**src/rtl/seq_detect_ctrl.sv**
```systemverilog
// Sequencer that streams an 8-bit pattern MSB-first into an external sequence
// detector, one bit per accepted tick, and counts the detector's hits.
module seq_detect_ctrl (
    input  logic       cp,
    input  logic       rd,
    input  logic       start,
    input  logic       tick,
    input  logic [7:0] pattern,
    input  logic       z_in,
    output logic       x,
    output logic       det_step,
    output logic       det_clr,
    output logic       busy,
    output logic       done,
    output logic [2:0] bit_idx,
    output logic [3:0] match_cnt
);

    typedef enum logic [1:0] {
        IDLE  = 2'd0,
        CLEAR = 2'd1,
        RUN   = 2'd2,
        DONE  = 2'd3
    } state_t;

    state_t     state_reg;
    logic [7:0] pat_reg;
    logic       pend_reg;
    logic       phase_reg;
    logic       x_reg;
    logic       step_reg;
    logic       clr_reg;
    logic [2:0] idx_reg;
    logic [3:0] cnt_reg;

    always_ff @(posedge cp) begin
        if (rd) begin
            state_reg <= IDLE;
            pat_reg   <= 8'd0;
            pend_reg  <= 1'b0;
            phase_reg <= 1'b0;
            x_reg     <= 1'b0;
            step_reg  <= 1'b0;
            clr_reg   <= 1'b0;
            idx_reg   <= 3'd7;
            cnt_reg   <= 4'd0;
        end else begin
            step_reg <= 1'b0;
            clr_reg  <= 1'b0;
            case (state_reg)
                IDLE, DONE: begin
                    if (start) begin
                        pat_reg   <= pattern;
                        cnt_reg   <= 4'd0;
                        idx_reg   <= 3'd7;
                        pend_reg  <= 1'b0;
                        phase_reg <= 1'b0;
                        clr_reg   <= 1'b1;
                        state_reg <= CLEAR;
                    end
                end
                CLEAR: begin
                    state_reg <= RUN;
                end
                RUN: begin
                    // A sample spans two cycles: the step cycle, then the cycle
                    // in which the detector's updated output is sampled.
                    if (!pend_reg) begin
                        if (tick) begin
                            x_reg     <= pat_reg[idx_reg];
                            step_reg  <= 1'b1;
                            pend_reg  <= 1'b1;
                            phase_reg <= 1'b0;
                        end
                    end else if (!phase_reg) begin
                        phase_reg <= 1'b1;
                    end else begin
                        pend_reg  <= 1'b0;
                        phase_reg <= 1'b0;
                        if (z_in && (cnt_reg != 4'd8)) begin
                            cnt_reg <= cnt_reg + 4'd1;
                        end
                        if (idx_reg == 3'd0) begin
                            state_reg <= DONE;
                        end else begin
                            idx_reg <= idx_reg - 3'd1;
                        end
                    end
                end
                default: begin
                    state_reg <= IDLE;
                end
            endcase
        end
    end

    assign x         = x_reg;
    assign det_step  = step_reg;
    assign det_clr   = clr_reg;
    assign bit_idx   = idx_reg;
    assign match_cnt = cnt_reg;
    assign busy      = (state_reg == CLEAR) || (state_reg == RUN);
    assign done      = (state_reg == DONE);

endmodule

```
**config.mk**
```make
export PLATFORM = ihp-sg13g2
export DESIGN_NAME = seq_detect_ctrl
export DESIGN_NICKNAME = d
export VERILOG_FILES = /design/src/rtl/seq_detect_ctrl.sv
export SDC_FILE = /design/constraint.sdc
export NUM_CORES = 1
export LEC_CHECK = 0
export CAP_MARGIN = 10
export CELL_PAD_IN_SITES_DETAIL_PLACEMENT = 0
export CELL_PAD_IN_SITES_GLOBAL_PLACEMENT = 1
export CORE_UTILIZATION = 43
export CTS_BUF_LIST = sg13g2_buf_16
export DETAILED_ROUTE_END_ITERATION = 10
export DONT_BUFFER_PORTS = 1
export GPL_TIMING_DRIVEN = 1
export PLACE_DENSITY_LB_ADDON = 0.1
export SKIP_CTS_REPAIR_TIMING = 1
export SLEW_MARGIN = 20
export SYNTH_ARGS = -nofsm -noshare
export SYNTH_HDL_FRONTEND = slang
export SYNTH_SLANG_ARGS = --single-unit
```
**constraint.sdc**
```tcl
create_clock -name cp -period 0.98 [get_ports cp]
set_clock_uncertainty 0.05 [all_clocks]
set_input_delay 0.196 -clock cp [delete_from_list [all_inputs] [get_ports cp]]
set_output_delay 0.196 -clock cp [all_outputs]
set_load 0.1 [all_outputs]
```
== After elaboration in Yosys (flattened, before gate mapping) ==
Index checks and enable logic that the tools add are counted.
Storage, ports and cells
  bits in registers: 22
  input bits: 13
  output and inout bits: 12
  word-level logic and storage cells: 67
Cells by class
  add/subtract/negate cells: 2
  magnitude comparators: 1
  equal/unequal tests: 11
  muxes and demuxes: 26
  bitwise logic cells: 3
  reductions and logical operators: 15
Operators with widths (number)
  4-bit 2-to-1 mux: 4
  3-bit 2-to-1 mux: 4
  2-bit != test, second input constant: 6
  5-bit AND reduction: 2
  1-bit 2-to-1 mux: 8
  2-bit 2-to-1 mux: 4
  4-bit one-hot mux with 2 select lines: 1
  2-bit one-hot mux with 3 select lines: 1
  3-bit one-hot mux with 2 select lines: 1
  3-bit AND reduction: 2
  4-bit by 1-bit adder with 4-bit output, second input constant: 1
  2-bit equality test, second input constant: 2
  3-bit by 4-bit less-than comparator with 1-bit output, second input constant: 1
  4-bit != test, second input constant: 1
  1-bit one-hot mux with 2 select lines: 2
  2-bit AND reduction: 2
  4-bit AND reduction: 1
  2-bit OR reduction: 2
  1-bit binary-select mux with 3-bit select: 1
  3-bit zero test: 1
  3-bit != test, second input constant: 1
  1-bit inverter: 3
  3-bit OR reduction: 1
  3-bit by 1-bit subtractor with 3-bit output, second input constant: 1
  other kinds (5): 5

== Logic depth before layout (Yosys ltp) ==
Gate-level depths: netlist of run 1.
  word-level depth: 6
  depth in mapped cells: 6
  depth with buffers taken out: 5

== Least setup slack after synthesis of run 1 ==
No wires, ideal clock.
  path kind: register -> register
  from: register state_reg[0]
  to: register cnt_reg[1] (netlist: match_cnt[1])
  setup time: 0.132 ns
  data arrival time: 1.492 ns
  data required time: 0.798 ns
  slack: -0.694 ns
  stages on the path, launching flop included: 7
  period minus slack after synthesis: 1.674 ns
  cells stage by stage: dfrbpq_1 -> buf_16 -> xor2_1 -> nor2_2 -> nor2_2 -> nor2_1 -> nor3_1
On the way
  cells in the longest elaborated chain, start to end: 4
  elaborated cells between the ends (all ways): 11
Ends and longest elaborated chain
  from (decl): line 26  | state_t state_reg;
  from (signal assigned): line 38  | state_reg <= IDLE;
  from (signal assigned): line 59  | state_reg <= CLEAR;
  from (signal assigned): line 63  | state_reg <= RUN;
  2-bit equality test or 2-bit zero test (tied branches): line 50  | case (state_reg)
  2-bit OR reduction: line 50
  2-bit != test (no line) or 2-bit nonzero test (tied branches)
  5-bit AND reduction (no line)
  to (signal assigned): line 81  | cnt_reg <= cnt_reg + 4'd1;
  to (decl): line 34  | logic [3:0] cnt_reg;
Parallel ways exist; a longest one is shown, timed or not.
A chain may end at the register's enable or synchronous reset.

== Final worst setup path of run 1 ==
  from: register state_reg[0]
  to: output port busy
On the way
  cells in the longest elaborated chain, start to end: 2
  elaborated cells between the ends (all ways): 3
Ends and longest elaborated chain
  2-bit by 1-bit equality test with 1-bit output or 2-bit equality test (tied branches): line 102  | assign busy = (state_reg == CLEAR) || (state_reg == RUN);
  1-bit logical OR (*): line 102
  to (decl): line 13  | output logic busy,
Mark *: on every way between the ends. The rest lies on a longest branch, timed or not.

==> results of run 1 <==
-- kinds of logic (layout without fill, tap and decap cells) --
family | count (synthesis) | after routing | share of synthesized area, %
compound gates | 31 | 31 | 13.9
xor+xnor | 1 | 1 | 0.689
buf+inv | 10 | 42 | 5.86
flops | 22 | 22 | 51.2
mux | 3 | 3 | 4.48
other cells | 1 | 22 | 0.345
simple gates | 60 | 60 | 23.6
-- layer usage --
metal	vias up	GRT usage (%)
Metal1	539	-
Metal2	413	12.8
Metal5	-	0
Metal4	0	0.0447
Metal3	12	8.08
-- how the worst max path moves through the flow --
stage              endpoint  slack [ns]  depth (start not counted)
5_1_grt                busy       -0.06                          3
2_1_floorplan  match_cnt[2]       -0.67                          6
4_1_cts                busy       -0.06                          3
3_5_place_dp     pat_reg[2]       -0.03                          5
3_3_place_gp     bit_idx[1]        0.05                          5
6_report               busy       -0.02                          3
-- worst reg2reg max path, delay by kind of cell, from the launching register on --
kind / cells / stage delay, ns
AO/OA/AOI/OAI: 1 / 0.06
XOR/XNOR: 1 / 0.19
buffers and inverters: 1 / 0.08
flip-flops: 1 / 0.21
AND/OR/NAND/NOR: 3 / 0.29
-- per-stage QoR --
stage / cells / power (uW) / TNS (ns) / area, um2
6_report: 181 / 2610 / -0.0297 / 2830
5_1_grt: 181 / 2670 / -0.422 / 2830
4_1_cts: 177 / 2580 / -0.203 / 2710
3_5_place_dp: 169 / 1550 / -0.0453 / 2470
3_3_place_gp: 169 / 1540 / 0 / 2470
2_1_floorplan: 149 / 1500 / -10.28 / 2330
-- power by group --
part           switching (uW)  internal [uW]  total [uW]
Sequential               19.9           1260        1280
Clock                     281            751        1030
Combinational             182            113         295
Total                     483           2120        2610
-- layout by cell type, fill, tap and decap left out, types with 7 or more instances in the layout --
| cell | n |
|---|---|
| inv_1 | 7 |
| nand2_2 | 10 |
| tiehi | 22 |
| a21oi_2 | 10 |
| o21ai_1 | 10 |
| buf_1 | 13 |
| a21oi_1 | 8 |
| buf_2 | 11 |
| dfrbpq_1 | 17 |
| nand2_1 | 14 |
| nor2_1 | 8 |
-- cell type report --
cell class,instances,area [um2]
inverters,4,21.8
clock inverters,3,16.3
flip-flops and latches,22,1090
clock buffers,5,227
tie cells,22,160
repair buffers,30,308
fillers,269,1900
multi-input cells,95,1010
==> key figures, run 1 <==
Timing
  • Final setup fails: 2
  • Least-Margin Pin Slew: 0.216 ns
  • Final hold slack: 0.0644 ns
  • Hold Violations, Final: 0
  • PnR worst setup slack: -0.0240 ns
  • Pins Over Slew Limit: 0
  • Part of the cycle the worst path needs: 102%
  • Worst slew margin: 91.4%
  • Max-fanout violation count: 0
  • Peak Freq: 996 MHz
  • Fin crit period: 1.00 ns
  • RSZ-0062 raised after global routing: true

Routing
  • Top routing layer in use: Metal4
  • Via density: 5.33
  • First-pass iteration count of the detailed router: 4
  • Metal4 wire len: 67 um
  • WL Metal3: 1710 um
  • Via count: 964
  • Routed wire length per instance: 21.6 um
  • Final WL: 3910 um
  • Number of remaining DRC errors: 0
  • Routed Antenna Nets: 0
  • Initial DRC Count: 35
  • Metal2 wire length: 2130 um

Synthesis
  • Synthesis Warnings: 1
  • #FFs+latches synth: 22
  • Largest cells by area after synthesis: dfrbpq_1 51%, nand2_1 8.3%, a21oi_1 7.8%, o21ai_1 4.3%, nor2_1 4.1%
  • Synth area leader: dfrbpq_1
  • Most instantiated cells after synthesis: 24 x nand2_1, 22 x dfrbpq_1, 18 x a21oi_1
  • Distinct cell type count after synthesis: 28
  • Syn Inst Count: 128
  • Share of the synthesized area in the top cell type: 51.2%
  • Mapped cell area: 0.00211 mm2
  • Most frequent cell after synthesis: nand2_1
  • Seq/Total Area, Yosys: 51.2%
  • Post-synthesis area per instance: 16.5 um2
  • Synth Flop Type: dfrbpq_1

Final layout
  • Area Growth Syn to Fin: 34.5%
  • Ant diodes: 0
  • Max reg flops: 8
  • Final #Nets: 193
  • Core Util, Final: 59.8%
  • Share of post-route cells with drive strength above 1: 31.5%

Worst setup path
  • Data arrival, critical path: 0.76 ns
  • Worst setup SP type: register
  • Buf+Inv Stages, Crit Path: 2
  • CP top delay family: buffers and inverters
  • Register-to-Register Path Depth: 6
  • CP Cell Sequence: xor2_1 > buf_2 > buf_8
  • R2R setup slack: -0.01 ns
  • RR Endpoint: state_reg[0]
  • CP Capture Type: output pin
  • Max stage delay on crit path: 0.21 ns
  • CP required: 0.73 ns
  • Crit path max-delay cell type: dfrbpq_2
  • Critical R2R Launch: state_reg[0]
  • Worst-path fanout max: 5
  • Crit. Startpoint: state_reg[0]
  • CP Class: reg2out

Floorplanning
  • N_taps: 0
  • Die Y: 105 um
  • I/O pin count: 25
  • Core Box Area: 0.00474 mm2
  • Die ar.: 0.0110 mm2
  • Row count: 18
  • Die width: 105 um
  • Initial Util: 44.5%

Power and ir drop
  • Cell Pwr Density: 921 mW/mm2
  • IR Drop Worst-Case VDD: 18.1 mV
  • Leakage power: 0.135 uW

Run status
  • Violated checks: setup timing
  • Status: complete, but fails checks

GRT
  • Antenna violations before repair: 0
  • Overall Global Routing Usage: 5.09%
  • First-pass GRT wire length: 6020 um
  • Global route total overflow: 0
  • Pin count of the biggest net entering global routing: 18
  • Vias in the first global route: 1,007

Clock network
  • Clk Latency, worst-skew pair: 0.13 ns
  • CTS Buffer Depth: 2
  • TritonCTS clock tree: built
  • Root Buffer: buf_16
  • TritonCTS sink count: 22
  • CTS buffer count: 5
  • CTS H-tree depth: 2
  • Clock input transition at the sequential cells of the worst setup and hold paths: 0.02 ns

Hold path
  • Worst Hold Class: in2reg
  • Worst Hold Depth: 1
  • Hold_sp: rd
  • Hold EP: pat_reg[6]

Placed design
  • Hpwl dp: 2940 um
  • I/O Buffers: 0
  • Placer Congestion: 0.472
  • Worst slack, placed: -0.0347 ns

Job
  • Max Cap Viol: 0
No activity file was read; power rests on OpenSTA's default activity.
==> run 2: changes to the inputs <==
ABC_AREA = 1   (was default)
CORE_UTILIZATION = 42   (was 43)
==> run 2 against run 1 <==
  * The run now ends clean
  * Register-to-register slack gained 0.02 ns
  * Sequential cell count is the same
  * Die area grew 2.4%
==> key figures, run 2 <==
Synthesis
  • Main combinational cell family by area after synthesis: simple AND/OR/NAND/NOR gates
  • #FFs+latches synth: 22
  • Syn Inst Count: 152
  • Synth area leader: dfrbpq_1
  • Mapped cell area: 0.00213 mm2
  • Most instantiated cells after synthesis: 25 x nand2_1, 22 x dfrbpq_1, 21 x inv_1
  • Post-synthesis area per instance: 14.0 um2
  • Simple-Gate Fraction of Synth Area: 24.6%
  • Seq/Total Area, Yosys: 50.6%
  • Most frequent cell after synthesis: nand2_1
  • Synthesis Warnings: 1
  • Share of the synthesized area in the top cell type: 50.6%
  • Xor/xnor share of the synthesized area: 0%
  • Complex-gate fraction of the synthesized area: 16.0%
  • Synth Flop Type: dfrbpq_1
  • Mux share of post-synthesis cell area: 0%
  • Largest cells by area after synthesis: dfrbpq_1 51%, nand2_1 8.5%, a21oi_1 7.7%, o21ai_1 7.7%, nor2_1 6.1%
  • Distinct cell type count after synthesis: 19

Job
  • Max Cap Viol: 0

Run status
  • Status: finished clean

GRT
  • Overall Global Routing Usage: 4.87%
  • GR peak layer: Metal2
  • First-pass GRT wire length: 6000 um
  • Metal4 GRT Util: 0%
  • Vias in the first global route: 1,010
  • Global route total overflow: 0
  • Antenna violations before repair: 0
  • Pin count of the biggest net entering global routing: 9
  • GR Util Metal3: 7.39%
  • Grt Metal2 use: 12.7%

Timing
  • Part of the cycle the worst path needs: 99.3%
  • Least-Margin Pin Slew: 0.227 ns
  • Max-fanout violation count: 0
  • RSZ-0062 raised after global routing: true
  • Final setup fails: 0
  • Worst slew margin: 90.9%
  • Fin crit period: 0.973 ns
  • Hold Violations, Final: 0
  • Pins Over Slew Limit: 0
  • Peak Freq: 1030 MHz
  • Final hold slack: 0.0689 ns

Worst setup path
  • CP required: 0.94 ns
  • Crit path max-delay cell type: dfrbpq_2
  • Max stage delay on crit path: 0.21 ns
  • Data arrival, critical path: 0.93 ns
  • CP Class: reg2reg
  • CP top delay family: simple AND/OR/NAND/NOR gates
  • CP Capture Type: register
  • Crit path top cell by count: nor2_2
  • Worst-path fanout max: 6
  • CP Cell Sequence: inv_4 > nor2_2 > buf_1 > a21oi_2 > nand2_2 > nor2_2 > a21oi_1 > nor2_1
  • Worst setup SP type: register
  • Buf+Inv Stages, Crit Path: 2

Floorplanning
  • N_taps: 0
  • Initial Util: 44.4%
  • I/O pin count: 25
  • Die ar.: 0.0113 mm2
  • Row count: 18
  • Die width: 106 um
  • Core Box Area: 0.00480 mm2
  • Die Y: 106 um

Routing
  • Final WL: 3760 um
  • First-pass iteration count of the detailed router: 4
  • Routed Antenna Nets: 0
  • Number of remaining DRC errors: 0
  • Initial DRC Count: 43
  • Via count: 1,034
  • Via density: 5.04
  • Routed wire length per instance: 18.3 um

Power and ir drop
  • IR Drop Worst-Case VDD: 21.0 mV
  • Cell Pwr Density: 1160 mW/mm2
  • Leakage power: 0.141 uW

Clock network
  • Clock input transition at the sequential cells of the worst setup and hold paths: 0.02 ns
  • TritonCTS clock tree: built
  • Root Buffer: buf_16
  • CTS H-tree depth: 2
  • CTS Buffer Depth: 2
  • CTS buffer count: 5
  • TritonCTS sink count: 22
  • Clk Latency, worst-skew pair: 0.13 ns

Placed design
  • Placed cells: 192
  • Placer Congestion: 0.477
  • I/O Buffers: 0
  • Hpwl dp: 3070 um

Final layout
  • Area Growth Syn to Fin: 31.0%
  • Most frequent cells in the layout: 24 x nand2_1, 23 x inv_1, 22 x tiehi, 18 x o21ai_1
  • Final #Nets: 217
  • Fill cells: 268
  • Share of post-route cells with drive strength above 1: 21.5%
  • Core Util, Final: 58.2%
  • Max reg flops: 8
  • Most common cell after layout, fill and taps aside: nand2_1
  • Cell Count, Final, Fillers Out: 205
  • Ant diodes: 0

Hold path
  • Worst Hold Class: in2reg
==> run 2: cell types whose count changed after synthesis, moves of 3 or more <==
cell / previous run / this run
nor2_1: 12 / 18
and2_1: 4 / 0
inv_1: 4 / 21
or2_1: 3 / 0
inv_2: 0 / 3
nand3_1: 3 / 11
o21ai_1: 10 / 18
==> run 2: layout make-up <==
cell class,instances,area [um2],share of cell area [%]
flip-flops and latches,22,1090,39.2
multi-input cells,102,882,31.6
repair buffers,27,272,9.75
clock buffers,5,227,8.12
tie cells,22,160,5.72
inverters,24,142,5.07
clock inverters,3,16.3,0.585
==> run 2: worst reg2reg max path: stages (launching register included) <==
cell      delay [ns]
dfrbpq_2        0.21
inv_4           0.04
nor2_2          0.03
buf_1           0.07
a21oi_2         0.07
nand2_2         0.08
nor2_2          0.15
a21oi_1         0.09
nor2_1          0.05
==> run 2: where the power goes <==
part | switching, uW | internal, uW
combinational | 522 | 229
sequential | 65.6 | 1390
clock | 284 | 751
==> run 2: cell families (layout without fill, tap and decap cells) <==
kind of cell	after synthesis	after routing
simple gates	65	65
buf+inv	27	59
other cells	1	22
compound gates	37	37
flops	22	22
==> run 2: metrics by stage <==
stage          TNS, ns  setup slack, ns  area (um2)  power, uW
6_report             0          0.00710        2790       3240
5_1_grt         -0.526          -0.0568        2790       3380
4_1_cts        -0.0335          -0.0335        2720       3210
3_5_place_dp         0           0.0199        2480       2170
3_3_place_gp         0           0.0296        2480       2150
2_1_floorplan  -0.0639          -0.0535        2310       2010
==> run 2: path summary, 6_finish.rpt <==
check | start | end | slack (ns) | cells past startpoint
min | rd | phase_reg | 0.07 | 1
max reg2reg | state_reg[0] | match_cnt[2] | 0.007 | 8
max | state_reg[0] | match_cnt[2] | 0.007 | 8
min reg2reg | pat_reg[1] | pat_reg[1] | 0.24 | 2
==> run 2: metal layers <==
metal / up-vias / wire length (um)
Metal1: 584 / -
Metal2: 434 / 2190
Metal3: 16 / 1540
Metal4: 0 / 35
Metal5: - / 0
==> run 3: changes to the inputs <==
CORE_ASPECT_RATIO = 0.9   (was default)
PLACE_DENSITY_LB_ADDON = 0.15   (was 0.1)
==> run 3 against run 2 <==
  * Sequential power is essentially flat
  * Critical path depth decreased by 1
  * Clock power about the same
  * Wire length up 1.8%
  * Die area about the same
  * Worst hold slack lost 0.00094 ns
  * Cell count is the same
  * Critical path type unchanged
  * Largest power group unchanged
==> key figures, run 3 (synthesis gave the netlist of run 2 again) <==
Routing
  • Final WL: 3830 um
  • First-pass iteration count of the detailed router: 4
  • Via density: 4.98
  • Routed Antenna Nets: 0
  • Number of remaining DRC errors: 0
  • Routed wire length per instance: 18.7 um
  • Via count: 1,021
  • Initial DRC Count: 37

Clock network
  • CTS Buffer Depth: 2
  • Clk Latency, worst-skew pair: 0.13 ns
  • CTS buffer count: 5
  • Root Buffer: buf_16
  • CTS H-tree depth: 2
  • TritonCTS clock tree: built
  • TritonCTS sink count: 22
  • Clock input transition at the sequential cells of the worst setup and hold paths: 0.02 ns

Timing
  • Peak Freq: 1020 MHz
  • Fin crit period: 0.980 ns
  • Hold Violations, Final: 0
  • Least-Margin Pin Slew: 0.239 ns
  • Final setup fails: 0
  • Pins Over Slew Limit: 0
  • Worst slew margin: 90.5%
  • Part of the cycle the worst path needs: 100%
  • RSZ-0062 raised after global routing: true
  • Max-fanout violation count: 0
  • Setup TNS: 0 ns

Hold path
  • Worst Hold Class: in2reg
  • Hold_sp: rd
  • Worst Hold Depth: 1
  • Hold EP: state_reg[0]

Power and ir drop
  • IR Drop Worst-Case VDD: 20.1 mV
  • Cell Pwr Density: 1160 mW/mm2
  • Leakage power: 0.139 uW
  • Design Power: 3330 uW

Final layout
  • Register area: 0.00109 mm2
  • Final #Nets: 217
  • Area Growth Syn to Fin: 34.7%
  • Multi-input logic area: 905 um2
  • Share of post-route cells with drive strength above 1: 25.4%
  • Max reg flops: 8
  • Fill cells: 254
  • Most common cell after layout, fill and taps aside: inv_1
  • Ant diodes: 0
  • Most frequent cells in the layout: 23 x inv_1, 22 x tiehi, 21 x nand2_1, 18 x o21ai_1, 16 x a21oi_1

Floorplanning
  • Initial Util: 44.6%
  • Die width: 110 um
  • Core Box Area: 0.00478 mm2
  • N_taps: 0
  • Row count: 17
  • I/O pin count: 25
  • Die ar.: 0.0113 mm2
  • Die Y: 103 um

Worst setup path
  • RR Endpoint: match_cnt[3]
  • Critical R2R Launch: pend_reg
  • Worst-path fanout max: 6
  • Worst setup SP type: register
  • CP Capture Type: register
  • CP Class: reg2reg
  • CP required: 0.94 ns
  • Data arrival, critical path: 0.94 ns
  • Register-to-Register Path Depth: 7
  • R2R setup slack: 0.0001 ns

Placed design
  • I/O Buffers: 0
  • Hpwl dp: 2890 um
  • Placer Congestion: 0.470

Job
  • Max Cap Viol: 0

GRT
  • Overall Global Routing Usage: 4.76%
  • Pin count of the biggest net entering global routing: 9
  • Vias in the first global route: 1,062
  • Global route total overflow: 0
  • First-pass GRT wire length: 6040 um
  • Antenna violations before repair: 0

Run status
  • Status: finished clean
## run 3: cell count changes in the layout (fill, tap and decap cells not counted)
cell,before,now
nor2b_2,1,0
a21oi_1,17,16
nor2_2,3,6
nand2_1,24,21
buf_1,11,9
buf_2,9,8
buf_4,6,5
nor2b_1,0,1
buf_8,1,5
nand2_2,3,6
a21oi_2,2,3
nor2_1,17,14
## run 3: how the worst max path moves through the flow
| stage | depth (start not counted) | slack [ns] | to | start |
|---|---|---|---|---|
| detailed placement | 6 | 0.005 | match_cnt[2] | phase_reg |
| CTS | 5 | -0.10 | busy | state_reg[0] |
| global placement | 5 | 0.06 | busy | state_reg[0] |
| floorplan | 6 | -0.05 | state_reg[0] | state_reg[0] |
| global route | 8 | -0.06 | match_cnt[1] | phase_reg |
| finish | 7 | 0.0001 | match_cnt[3] | pend_reg |
## run 3: routing by layer
metal,vias to the layer above,GRT usage (%),routed length [um]
Metal5,-,0,0
Metal3,4,7.37,1590
Metal1,590,-,-
Metal4,0,0,7
Metal2,427,12.3,2230
## run 3: where the power goes
group          total [uW]  switching, uW  internal (uW)
Clock                1030            277            751
Sequential           1450           64.4           1390
Combinational         850            554            295
## run 3: worst max-delay path, stage by stage, from the launching register on
cell      delay (ns)
dfrbpq_1        0.17
inv_1           0.06
o21ai_1         0.15
nand2_2         0.13
nor2_2          0.08
buf_8           0.10
a21oi_2         0.06
nor2_1          0.06
## run 3: through the flow
stage	hold slack [ns]	instances	utilization (%)	setup slack, ns	area [um2]
finish	0.0680	205	60.1	0.000138	2870
detailed placement	0.208	191	51.8	0.00496	2480
floorplan	0.199	173	-	-0.0535	2310
global placement	0.206	191	51.8	0.0555	2480
CTS	0.0658	199	56.9	-0.103	2720
global route	0.0649	205	60.1	-0.0560	2870
## run 3: cell type report
type	count	share of cell area [%]
inverter	24	4.93
sequential	22	38.1
clock inverter	3	0.569
clock buffer	5	7.90
tie	22	5.56
multi-input combinational	102	31.5
timing repair buffer	27	11.4
